==> src/rtl/ff_inv.sv <==
// GF(P) inverter: a^(P-2) mod P by left-to-right square-and-multiply over an external multiplier.
// Optional zero-input short-circuit enabled by defining FF_INV_ZERO_FLAG_EN.
module ff_inv #(
  parameter int             W = 255,
  parameter logic [W-1:0]   P = {W{1'b1}} - W'(18)
) (
  input  logic         clk,
  input  logic         rst_n,
  input  logic         start,
  input  logic [W-1:0] a,
  output logic [W-1:0] result,
  output logic         done,
  output logic         busy,
  output logic         zero_err,
  output logic         mul_start,
  output logic [W-1:0] mul_a,
  output logic [W-1:0] mul_b,
  input  logic [W-1:0] mul_result,
  input  logic         mul_valid
);

`ifdef FF_INV_ZERO_FLAG_EN
  localparam bit ZERO_FLAG_EN = 1'b1;
`else
  localparam bit ZERO_FLAG_EN = 1'b0;
`endif

  localparam logic [W-1:0] E = P - W'(2);

  typedef enum logic [2:0] {
    S_IDLE,
    S_SQR,
    S_SQR_W,
    S_MUL,
    S_MUL_W,
    S_DONE
  } state_t;

  state_t       state_q, state_d;
  logic [W-1:0] base_q, base_d;
  logic [W-1:0] acc_q, acc_d;
  logic [7:0]   idx_q, idx_d;
  logic [W-1:0] result_q, result_d;
  logic         zero_err_q, zero_err_d;

  always_ff @(posedge clk or negedge rst_n) begin
    if (!rst_n) begin
      state_q    <= S_IDLE;
      base_q     <= '0;
      acc_q      <= '0;
      idx_q      <= '0;
      result_q   <= '0;
      zero_err_q <= 1'b0;
    end else begin
      state_q    <= state_d;
      base_q     <= base_d;
      acc_q      <= acc_d;
      idx_q      <= idx_d;
      result_q   <= result_d;
      zero_err_q <= zero_err_d;
    end
  end

  always_comb begin
    state_d    = state_q;
    base_d     = base_q;
    acc_d      = acc_q;
    idx_d      = idx_q;
    result_d   = result_q;
    zero_err_d = zero_err_q;

    case (state_q)
      S_IDLE: begin
        if (start) begin
          // The exponent MSB is always 1, so the first step is just acc = a.
          base_d     = a;
          acc_d      = a;
          idx_d      = 8'(W - 2);
          zero_err_d = 1'b0;
          state_d    = S_SQR;
          if (ZERO_FLAG_EN && ((a == '0) || (a == P))) begin
            acc_d      = '0;
            zero_err_d = 1'b1;
            state_d    = S_DONE;
          end
        end
      end
      S_SQR: state_d = S_SQR_W;
      S_SQR_W: begin
        if (mul_valid) begin
          acc_d = mul_result;
          if (E[idx_q]) begin
            state_d = S_MUL;
          end else if (idx_q == 8'd0) begin
            state_d = S_DONE;
          end else begin
            idx_d   = idx_q - 8'd1;
            state_d = S_SQR;
          end
        end
      end
      S_MUL: state_d = S_MUL_W;
      S_MUL_W: begin
        if (mul_valid) begin
          acc_d = mul_result;
          if (idx_q == 8'd0) begin
            state_d = S_DONE;
          end else begin
            idx_d   = idx_q - 8'd1;
            state_d = S_SQR;
          end
        end
      end
      S_DONE:  state_d = S_IDLE;
      default: state_d = S_IDLE;
    endcase

    // Capture on entry to DONE so result is already valid while done is high.
    if ((state_d == S_DONE) && (state_q != S_DONE)) begin
      result_d = acc_d;
    end
  end

  always_comb begin
    mul_start = (state_q == S_SQR) || (state_q == S_MUL);
    busy      = (state_q != S_IDLE);
    done      = (state_q == S_DONE);
    result    = result_q;
    zero_err  = zero_err_q;
    mul_a     = '0;
    mul_b     = '0;
    case (state_q)
      S_SQR, S_SQR_W: begin
        mul_a = acc_q;
        mul_b = acc_q;
      end
      S_MUL, S_MUL_W: begin
        mul_a = acc_q;
        mul_b = base_q;
      end
      default: begin
        mul_a = '0;
        mul_b = '0;
      end
    endcase
  end

endmodule
==> config.mk <==
export PLATFORM = asap7
export DESIGN_NAME = ff_inv
export DESIGN_NICKNAME = d
export VERILOG_FILES = /design/src/rtl/ff_inv.sv
export SDC_FILE = /design/constraint.sdc
export NUM_CORES = 1
export LEC_CHECK = 0
export ABC_AREA = 1
export CORE_ASPECT_RATIO = 1.2
export CORE_MARGIN = 0.75
export CORE_UTILIZATION = 30
export CORNER = WC
export DETAILED_ROUTE_END_ITERATION = 16
export DONT_BUFFER_PORTS = 1
export PLACE_DENSITY_LB_ADDON = 0.05
export REMOVE_ABC_BUFFERS = 1
export SYNTH_ARGS = -nofsm -noshare
export SYNTH_HDL_FRONTEND = slang
export SYNTH_SLANG_ARGS = --single-unit
==> constraint.sdc <==
# times in ps, capacitances in fF
create_clock -name clk -period 1060 [get_ports clk]
set_input_delay 212 -clock clk [delete_from_list [all_inputs] [get_ports clk]]
set_output_delay 212 -clock clk [all_outputs]
set_load 2 [all_outputs]
* After elaboration in Yosys (flattened, before gate mapping)
Memory sizes are Yosys's and may differ from the RTL's. Index checks and enable logic that the tools add are counted.
Word-level totals: input bits 514, register bits 776, output and inout port bits 769, memories kept 1, memory bits (read-only) 256, logic and storage cells 49
Operators by class: reductions and logical operators 12, order comparisons 1, equality and inequality tests 11, $add $sub $neg 1, mux-type cells 18
Memories:
- (no name shown) | depth 256, bits a word 1, rd ports 1, clocked after memory_dff 0, wr ports 0, RTL line 92 | if (E[idx_q]) begin
Operators with widths (count):
- case mux 255 bit (2 select lines) | 2
- two-way mux 255 bit | 3
- two-way mux 8 bit | 5
- case mux 8 bit (3 select lines) | 1
- two-way mux 3 bit | 5
- case mux 3 bit (5 select lines) | 1
- == test 3 bit (second input constant) | 3
- less-than comparator 8 x 9 -> 1 bit (second input constant) | 1
- zero test 8 bit | 1
- != test 2 bit (second input constant) | 4
- subtractor 8 x 1 -> 8 bit (second input constant) | 1
- == test 3 x 2 -> 1 bit (second input constant) | 2
- nonzero test 3 bit | 2
- OR reduction 2 bit | 3
- AND reduction 5 bit | 1
- OR reduction 4 bit | 1
- == test 3 x 1 -> 1 bit (second input constant) | 1
- zero test 3 bit | 1
- != test 3 bit (second input constant) | 1
- AND reduction 2 bit | 1
- logical AND 1 bit | 1
- logical OR 1 bit | 1
- two-way mux 1 bit | 1

* Logic depth before layout (Yosys ltp)
Gate-level depths: netlist of the first run.
depth in word-level cells 7, depth in mapped cells 11

* Worst setup path after synthesis of the first run
Ideal clock, no wire load.
path type register to output, start register state_q[1], end output mul_a[244], setup slack 382.6 ps, cell stages (with the launch flop) 9, data arrival time 465.4 ps, path buffers 2, data required time 848.0 ps, cell sequence DFFASRHQNx1 > NAND2x1 > NOR2x1 > AO21x1 > INVx1 > AND2x2 > BUFx3 > BUFx2 > NOR2x1
On the way: word-level cells in the longest chain between the ends 3, elaborated cells on any way between the ends 6, those cells by class eq/ne: 4; mux: 1; reduce/logical: 1
RTL lines:
- from (decl) | RTL line 39 | state_t state_q, state_d;
- from (signal assigned) | RTL line 55 | state_q <= state_d;
- == test 3 x 1 -> 1 bit, or another cell as far along | RTL line 132 | case (state_q)
- OR reduction 4 bit (no source line) (*)
- two-way mux 255 bit (*) | RTL line 132
- to (decl) | RTL line 16 | output logic [W-1:0] mul_a,
Every way passes the cells marked *; elsewhere a longest branch is shown, timed or not.

* Final worst setup path of the first run
start register state_q[1], end output mul_a[152]
The elaborated chain is that of the path after synthesis.

==> summary.md, run 1 <==
| Metric | Value |
|---|---|
| PwrDens | `6290 nW/um^2` |
| Reg-to-reg critical path startpoint | `state_q[1]$_DFF_PN0_` |
| Yosys cell types | `21` |
| # diodes | `0` |
| CTS Buf Count | `49` |
| Most common flop cell mapped by yosys | `DFFASRHQNx1` |
| Clk pin slew, worst setup/hold paths | `22 ps` |
| Hold Fails Final Rpt | `0` |
| Chip width | `43.3 um` |
| Number of global-route vias before repair | `38300` |
| First-pass GRT wire length | `28600 um` |
| Total wire length | `21000 um` |
| Setup TNS Final | `0 ps` |
| Synth warnings | `1` |
| Initial core utilization | `30.2%` |
| Largest net degree at the start of global routing | `78` |
| Syn Inst Count | `4771` |
| Fmax | `983 MHz` |
| GRT overflow | `0` |
| Die area | `2240 sq um` |
| R2R Setup Slk | `303 ps` |
| Via density | `7.30` |
| Adder-Cell Fraction of Synth Area | `0%` |
| Pre-antenna DRT Iters | `4` |
| Final design utilization | `33.0%` |
| Top Family by Delay on Critical Path | `simple AND/OR/NAND/NOR gates` |
| Placed Cells | `5791` |
| Synth top area cells | `DFFASRHQNx1, NOR2x1, OAI22x1` |
| Antenna viol nets, final | `0` |
| CP Buf/Inv Count | `3` |
| Commonest cells in the netlist | `INVx1, NOR2x1, DFFASRHQNx1` |
| CP most frequent cell | `NOR2x1` |
| Worst slew pin tran | `304 ps` |
| Final HPWL DP | `15900 um` |
| Sequential fraction of the synthesis area | `46.7%` |
| Leakage | `5930 nW` |
| Post-synthesis simple-gate area fraction | `15.1%` |
| Largest family of logic cells by synthesized area | `compound AO/OA/AOI/OAI gates` |
| Chip Height | `51.7 um` |
| Hold Worst Slack | `80.2 ps` |
| Maximum VDD drop | `1.91 mV` |
| Worst path required time | `848 ps` |
| Vias | `42900` |
| Post-synthesis compound-gate area fraction | `25.3%` |
| # rows | `185` |
| Wire length on M3 | `9350 um` |
| # nets final | `5894` |
| Wire length on M2 | `7460 um` |
| Share of cells above drive strength 1 | `3.65%` |
| Worst Setup End Kind | `output pin` |
| Setup violators final | `0` |
| All-layer global routing usage | `10.8%` |
| Register bit total from synthesis | `776` |
| Pre-CTS setup slack | `133 ps` |
| DR iter-0 viols | `819` |
| XOR/XNOR share of the synthesized area | `0%` |
| Htree depth | `2` |
| Async S/R FF share, synth | `100%` |
| Final WS setup | `42.8 ps` |
| CTS max path bufs | `3` |
| Max incr delay on CP | `127 ps` |
| Final instance area | `689 sq um` |
| GP Congestion | `0.583` |
| Count leader, synth | `INVx1` |
| IO Port Bufs | `0` |
| Clk Tree Root Cell | `BUFx16f` |
| Rel. slew slack | `5.09%` |
| Worst min-delay path category | `in -> async` |
| Setup Fix Bufs, Post-CTS | `0` |
| Max-Cap Viols | `0` |
| M4 wire length | `2660 um` |
| Clock sink count | `776` |
| Drt wl/cell | `3.56 um` |
| DR DRC count | `0` |
| Post-layout min period | `1017 ps` |
| Placement Cell Area | `663 sq um` |
| R2r endpoint | `result[56]$_DFFE_PN0P_` |
| # hold bufs at CTS | `0` |
| Netlist Area Pre-Place | `630 sq um` |
| RSZ-0062 raised after global routing | `no` |
| Status | `finished clean` |
| Critical path arrival | `805 ps` |
| Pwr Total | `4.34 mW` |
| Synthesized area per cell | `0.132 sq um` |
| Yosys top cell by area | `DFFASRHQNx1` |
| Area Growth Syn to Fin | `9.33%` |
| R2R cell count | `7` |
| CTS tree | `built` |
| Type of origin of the critical path | `flip-flop` |
| Worst-path maximum fanout | `50` |
| Clk_skew | `12.4 ps` |
| Core area | `2090 sq um` |
| Critical path type | `reg -> out` |
| Cells along the critical path | `NAND2x1 -> NOR2x1 -> AO21x1 -> INVx4 -> AND2x4 -> BUFx6f -> BUFx8 -> NOR2x1` |
| Worst path slowest cell | `DFFASRHQNx1` |
| Synth top area share | `46.7%` |
| Clock Latency Late Sink | `128 ps` |
| Period utilization | `96.0%` |
| Num ports | `1283` |
| Non-Filler Instances | `5881` |
| Final Max Tran Viols | `0` |
## routing by layer
| layer | global-route usage, % | vias up | share of wire, % |
|---|---|---|---|
| M1 | - | 15000 | - |
| M2 | 22.3 | 24500 | 36 |
| M4 | 6.68 | 839 | 13 |
| M6 | 0 | 0 | 0 |
| M5 | 4.33 | 6 | 7.1 |
| M3 | 20.4 | 2567 | 45 |
| M7 | 0 | - | 0 |
## cell type report
cell class	count	area, sq um
fillers	10500	1400
flip-flops and latches	776	294
multi-input cells	2384	255
inverters	1297	56.8
tie cells	777	34.0
clock buffers	68	23.3
well taps	463	13.5
repair buffers	95	11.1
clock inverters	21	1.66
## worst reg2reg max path: cells and delay by family (launching register included)
kind	cells	stage delay (ps)
DFF	1	121
and+or+nand+nor	5	462
AOI/OAI and AO/OA	1	19
buffers and inverters	1	143
## worst max-delay path by stage
stage / from / end / slack, ps / depth (start not counted)
final: state_q[1]$_DFF_PN0_ / mul_a[152] / 43 / 8
after global routing: state_q[2]$_DFF_PN0_ / mul_a[35] / 7 / 8
after CTS: state_q[2]$_DFF_PN0_ / mul_a[35] / -2 / 8
after detailed placement: state_q[2]$_DFF_PN0_ / mul_b[54] / 133 / 7
after global placement: state_q[2]$_DFF_PN0_ / mul_b[54] / 141 / 7
after floorplan: start / result[0]$_DFFE_PN0P_ / -9513 / 6
## cell usage in the layout (no fill, tap or decap)
| master | netlist | routed |
|---|---|---|
| AND2x2 | 5 | 4 |
| AND2x4 | 0 | 1 |
| AND3x1 | 1 | 1 |
| AO21x1 | 261 | 261 |
| AOI21x1 | 4 | 4 |
| BUFx10 | 0 | 6 |
| BUFx16f | 0 | 6 |
| BUFx2 | 237 | 32 |
| BUFx24 | 0 | 46 |
| BUFx3 | 46 | 13 |
| BUFx4f | 22 | 1 |
| BUFx5 | 0 | 41 |
| BUFx6f | 7 | 13 |
| BUFx8 | 0 | 5 |
| DFFASRHQNx1 | 776 | 776 |
| INVx1 | 1296 | 1295 |
| INVx2 | 1 | 1 |
| INVx3 | 0 | 16 |
| INVx4 | 0 | 3 |
| INVx5 | 0 | 2 |
| INVx6 | 0 | 1 |
| NAND2x1 | 29 | 28 |
| NAND2x2 | 3 | 4 |
| NOR2x1 | 1033 | 1033 |
| NOR2x2 | 2 | 2 |
| NOR3x1 | 5 | 5 |
| OAI21x1 | 527 | 527 |
| OAI22x1 | 511 | 511 |
| OR3x1 | 3 | 2 |
| OR3x4 | 0 | 1 |
| TIEHIx1 | 1 | 776 |
| TIELOx1 | 1 | 1 |
## sequential cells by signal, summed over array words and instances, names as in the netlist
signal and flops:
idx_q 8, base_q 255, state_q 3, acc_q 255
result 255
## repair_timing
item / 4_1_cts / 5_1_grt
gates resized for setup: 2 / 5
cloned: 0 / 0
setup endpoints to repair: 63 / 116
pin swaps: 0 / 0
## cells by family (layout without fill, tap and decap cells)
| logic type | count (synthesis) | count (layout) |
|---|---|---|
| AO/OA/AOI/OAI | 1303 | 1303 |
| buffers and inverters | 1609 | 1481 |
| flip-flops | 776 | 776 |
| other | 2 | 777 |
| AND/OR/NAND/NOR | 1081 | 1081 |
## power by group
part	internal, mW	switching [mW]
Combinational	0.654	1.57
Sequential	1.12	0.327
Clock	0.392	0.260
Note: power is estimated with default switching activity, not from simulation.
==> inputs of run 2 (changes only) <==
- CORE_AREA: unset -> 0.8 0.8 42.8 43
- CORE_ASPECT_RATIO: 1.2 -> unset
- CORE_MARGIN: 0.75 -> unset
- CORE_UTILIZATION: 30 -> unset
- DIE_AREA: unset -> 0 0 43.6 43.8
- TNS_END_PERCENT: unset -> 1
==> summary.md, run 2 (synthesis gave the netlist of run 1 again) <==
| Metric | Value |
|---|---|
| Status | `finished with violations` |
| Violated checks | `max-slew violations` |
| Most frequent cells in the layout | `INVx1, NOR2x1, DFFASRHQNx1, TIEHIx1, OAI21x1` |
| PwrDens | `6210 nW/um^2` |
| Final Max Tran Viols | `51` |
| Total wire length | `20300 um` |
| Chip width | `43.6 um` |
| Setup TNS Final | `0 ps` |
| Cells along the critical path | `NAND2x1 -> NOR2x1 -> AO21x1 -> INVx4 -> AND2x2 -> BUFx6f -> BUFx12f -> NOR2x1` |
| Leakage | `5840 nW` |
| DR iter-0 viols | `907` |
| Share of cells above drive strength 1 | `3.39%` |
| Clock sink count | `776` |
| Setup violators final | `0` |
| Hold Fails Final Rpt | `0` |
| Clock Latency Late Sink | `154 ps` |
| Antenna viol nets, final | `0` |
| Type of origin of the critical path | `flip-flop` |
| Largest net degree at the start of global routing | `140` |
| Critical path arrival | `827 ps` |
| Worst Setup End Kind | `output pin` |
| Htree depth | `2` |
| Rel. slew slack | `-7.16%` |
| GRT overflow | `0` |
| Via density | `7.47` |
| DR DRC count | `0` |
| Post-layout min period | `1039 ps` |
| IO Port Bufs | `0` |
| Critical path type | `reg -> out` |
| All-layer global routing usage | `12.3%` |
| Worst path slowest cell | `DFFASRHQNx1` |
| Crit. Startpoint | `state_q[1]$_DFF_PN0_` |
| # nets final | `5880` |
| # hold bufs at CTS | `0` |
| Maximum VDD drop | `2.56 mV` |
| Die area | `1910 sq um` |
| Clk_skew | `17.6 ps` |
| CTS tree | `built` |
| Area Growth Syn to Fin | `8.34%` |
| # rows | `156` |
| Num ports | `1283` |
| Number of global-route vias before repair | `37700` |
| Clk pin slew, worst setup/hold paths | `23 ps` |
| Worst-path maximum fanout | `63` |
| # diodes | `0` |
| Drt wl/cell | `3.51 um` |
| CTS Buf Count | `49` |
| Worst min-delay path category | `in -> async` |
| Final WS setup | `20.7 ps` |
| Vias | `43300` |
| Clk Tree Root Cell | `BUFx8` |
| RSZ-0062 raised after global routing | `yes` |
| Chip Height | `43.8 um` |
| Pre-CTS setup slack | `166 ps` |
| Worst path required time | `848 ps` |
| First-pass GRT wire length | `27600 um` |
| Reg-to-reg critical path startpoint | `idx_q[1]$_DFFE_PN0P_` |
| Period utilization | `98.0%` |
| Pre-antenna DRT Iters | `4` |
| Max-Cap Viols | `0` |
| CTS max path bufs | `3` |
| Commonest non-fill, non-tap cell in the layout | `INVx1` |
| Worst slew pin tran | `343 ps` |
| Final HPWL DP | `15500 um` |
| GP Congestion | `0.603` |
| CTS resizes | `2` |
| Core area | `1770 sq um` |
| R2R Setup Slk | `279 ps` |
| Setup Fix Bufs, Post-CTS | `0` |
| Max incr delay on CP | `127 ps` |
| Initial core utilization | `35.7%` |
| Fmax | `962 MHz` |
| CP most frequent cell | `NOR2x1` |
==> run 2: changes by cell type in the layout (fill, tap and decap cells not counted), moves of 2 or more <==
cell,change
BUFx16f,+40
BUFx24,-39
BUFx5,-15
BUFx8,+13
INVx3,-12
BUFx3,-5
BUFx6f,+4
BUFx10,+2
BUFx2,-2
INVx5,-2
==> run 2: per-stage QoR <==
step	hold WS, ps	instance area (sq um)	total power [mW]	std cells	utilization, %
detailed placement	111	661	3.70	5704	37.4
finish	23.0	683	4.24	5794	38.6
floorplan	106	639	3.41	5234	-
global placement	110	661	3.69	5704	37.4
CTS	5.67	682	4.27	5792	38.6
global route	6.22	683	4.42	5794	38.6
==> run 2: report_power, final <==
| part | total, mW | leakage, nW | switching [mW] | internal [mW] |
|---|---|---|---|---|
| registers | 1.47 | 1770 | 0.344 | 1.12 |
| clock network | 0.563 | 438 | 0.251 | 0.312 |
| logic | 2.21 | 3640 | 1.55 | 0.651 |
==> run 2: metal layers <==
layer	vias to the layer above	part of all wire (%)	routed length, um	track usage, %
M6	10	0.030	6	0.0291
M3	2665	43	8700	22.0
M4	870	13	2560	7.03
M5	16	7.8	1580	5.39
M2	24800	37	7460	26.7
M1	15000	-	-	-
M7	-	0.054	11	0
==> run 2: worst max-delay path: cells and delay by family (launching register included) <==
| kind | cells | cell delay [ps] |
|---|---|---|
| AO/OA/AOI/OAI | 1 | 57 |
| flip-flops | 1 | 127 |
| AND/OR/NAND/NOR | 4 | 218 |
| buffers and inverters | 3 | 156 |
==> run 2: area by class of cell <==
type	instances	area, sq um
clock buffer	80	20.1
sequential	776	294
inverter	1297	56.8
fill	9288	1080
multi-input combinational	2384	255
clock inverter	8	0.729
tap	391	11.4
tie	777	34.0
timing repair buffer	81	11.1
==> run 2: final timing paths <==
kind                       cells after the start                 endpoint
max in group asynchronous                      3  base_q[226]$_DFFE_PN0P_
min                                            0  base_q[252]$_DFFE_PN0P_
max                                            8                mul_a[81]
min reg2reg                                    3  result[192]$_DFFE_PN0P_
max reg2reg                                   10  result[252]$_DFFE_PN0P_
min in group clk                               4     acc_q[125]$_DFF_PN0_
==> inputs of run 3 (changes only) <==
- CORE_AREA: 0.8 0.8 42.8 43 -> 0.8 0.8 43.1 43.3
- DIE_AREA: 0 0 43.6 43.8 -> 0 0 43.9 44.1
==> summary.md, run 3 (synthesis gave the netlist of run 1 again) <==
| Metric | Value |
|---|---|
| Status | `finished with violations` |
| Violated checks | `max-slew violations` |
| Final HPWL DP | `15500 um` |
| Drt wl/cell | `3.50 um` |
| # rows | `157` |
| M4 wire length | `2630 um` |
| Worst Setup EP | `mul_a[125]` |
| # nets final | `5892` |
| Fillers | `9367` |
| Maximum VDD drop | `3.12 mV` |
| CTS tree | `built` |
| Crit. Startpoint | `state_q[1]$_DFF_PN0_` |
| Most frequent cells in the layout | `INVx1, NOR2x1, DFFASRHQNx1, TIEHIx1, OAI21x1` |
| Period utilization | `95.0%` |
| Pwr Total | `4.28 mW` |
| Reg-to-reg critical path startpoint | `state_q[1]$_DFF_PN0_` |
| First-pass GRT wire length | `27900 um` |
| Share of cells above drive strength 1 | `4.19%` |
| R2r endpoint | `result[192]$_DFFE_PN0P_` |
| # hold bufs at CTS | `0` |
| Switch share | `50.7%` |
| Max-Cap Viols | `0` |
| Num ports | `1283` |
| Clk_skew | `16.3 ps` |
| Worst-path maximum fanout | `65` |
| Sw power | `2.17 mW` |
| Largest net degree at the start of global routing | `157` |
| Area Growth Syn to Fin | `8.86%` |
| Worst path required time | `848 ps` |
| GRT overflow | `0` |
| RSZ-0062 raised after global routing | `no` |
| # diodes | `0` |
| Seq pwr share | `34.4%` |
| All-layer global routing usage | `12.1%` |
| Clk Tree Root Cell | `BUFx8` |
| GP Congestion | `0.598` |
| Antenna viol nets, final | `0` |
| Worst min-delay path category | `in -> async` |
| Chip Height | `44.1 um` |
| Type of origin of the critical path | `flip-flop` |
| Total stage count of the critical path | `8` |
| Pre-antenna DRT Iters | `4` |
| Number of global-route vias before repair | `38000` |
| CTS Buf Count | `49` |
| Final Max Tran Viols | `27` |
| Top Family by Delay on Critical Path | `simple AND/OR/NAND/NOR gates` |
| DR iter-0 viols | `911` |
| CP Buf/Inv Count | `3` |
| IO Port Bufs | `0` |
| Hold Fails Final Rpt | `0` |
| Setup violators final | `0` |
| Internal power | `2.10 mW` |
| R2R Setup Slk | `323 ps` |
| Leakage | `5900 nW` |
| Comb power frac | `52.3%` |
| PwrDens | `6240 nW/um^2` |
| Max incr delay on CP | `120 ps` |
| Final design utilization | `38.3%` |
| Total wire length | `20300 um` |
| Rel. slew slack | `-16.6%` |
| Commonest non-fill, non-tap cell in the layout | `INVx1` |
| Worst slew pin tran | `373 ps` |
| Vias | `43300` |
| Fmax | `993 MHz` |
| Critical path arrival | `795 ps` |
| DR DRC count | `0` |
| Initial core utilization | `35.2%` |
| Clock sink count | `776` |
| Post-layout min period | `1007 ps` |
| Core area | `1790 sq um` |
| Critical path type | `reg -> out` |
| Clock Latency Late Sink | `153 ps` |
| Worst path slowest cell | `DFFASRHQNx1` |
| Cells along the critical path | `NAND2x2 -> NOR2x1 -> AO21x1 -> INVx4 -> AND2x2 -> BUFx4f -> BUFx12f -> NOR2x2` |
| Wire length on M2 | `7400 um` |
| Worst Setup End Kind | `output pin` |
| R2R cell count | `7` |
| Via density | `7.44` |
| Clk pwr share | `13.3%` |
| Htree depth | `2` |
| Die area | `1940 sq um` |
| Chip width | `43.9 um` |
| Clk pin slew, worst setup/hold paths | `23 ps` |
| CTS max path bufs | `3` |
| Wire length on M3 | `8890 um` |
[run 3: cell count changes in the layout (fill, tap and decap cells not counted), moves of 2 or more]
cell,previous run,this run
BUFx2,30,32
BUFx3,8,10
BUFx5,26,29
BUFx6f,17,15
INVx3,4,10
INVx5,0,3
NOR2x1,1033,1007
NOR2x2,2,28
[run 3: power groups by stage]
| stage | clock [mW] | combinational, mW | sequential, mW |
|---|---|---|---|
| after CTS | 0.579 | 2.24 | 1.47 |
| after detailed placement | 0 | 2.23 | 1.48 |
| after global routing | 0.600 | 2.37 | 1.49 |
| final | 0.570 | 2.24 | 1.47 |
| after global placement | 0 | 2.21 | 1.49 |
| after floorplan | 0 | 2.12 | 1.29 |
[run 3: how the worst min path moves through the flow]
stage,end,slack (ps)
floorplan,result[0]$_DFFE_PN0P_,106
global placement,result[188]$_DFFE_PN0P_,110
detailed placement,result[46]$_DFFE_PN0P_,111
CTS,base_q[207]$_DFFE_PN0P_,10
global route,base_q[207]$_DFFE_PN0P_,10
finish,base_q[207]$_DFFE_PN0P_,29
[run 3: area by class of cell]
type	count	area, sq um	area share (%)
flip-flops and latches	776	294	42.9
multi-input cells	2384	256	37.3
inverters	1297	56.8	8.28
clock buffers	74	19.6	2.85
well taps	393	11.5	1.67
clock inverters	18	1.63	0.238
repair buffers	93	12.4	1.81
tie cells	777	34.0	4.95
[run 3: timing repair]
item,in CTS,in global routing
resized for setup,0,32
setup buffers,0,2
setup endpoints to repair,0,33
endpoints found under the hold margin,0,0
[run 3: routing by layer]
layer  global-route usage, %  vias to the layer above  part of all wire (%)
M6                         0                        0                     0
M4                      7.43                      861                    13
M5                      4.78                        4                   7.0
M3                      22.3                     2624                    44
M1                         -                    15000                     -
M2                      25.8                    24800                    36
M7                         0                        -                     0
[run 3: through the flow]
step           TNS (ps)  cells  cell area, sq um  setup WS [ps]  hold WS, ps
6_report              0   5812               686           53.3         28.6
3_3_place_gp          0   5715               662            202          110
2_1_floorplan  -6886390   5234               639          -9513          106
3_5_place_dp          0   5715               662            197          111
4_1_cts               0   5807               683           17.3         9.59
5_1_grt               0   5812               686           6.86         10.2
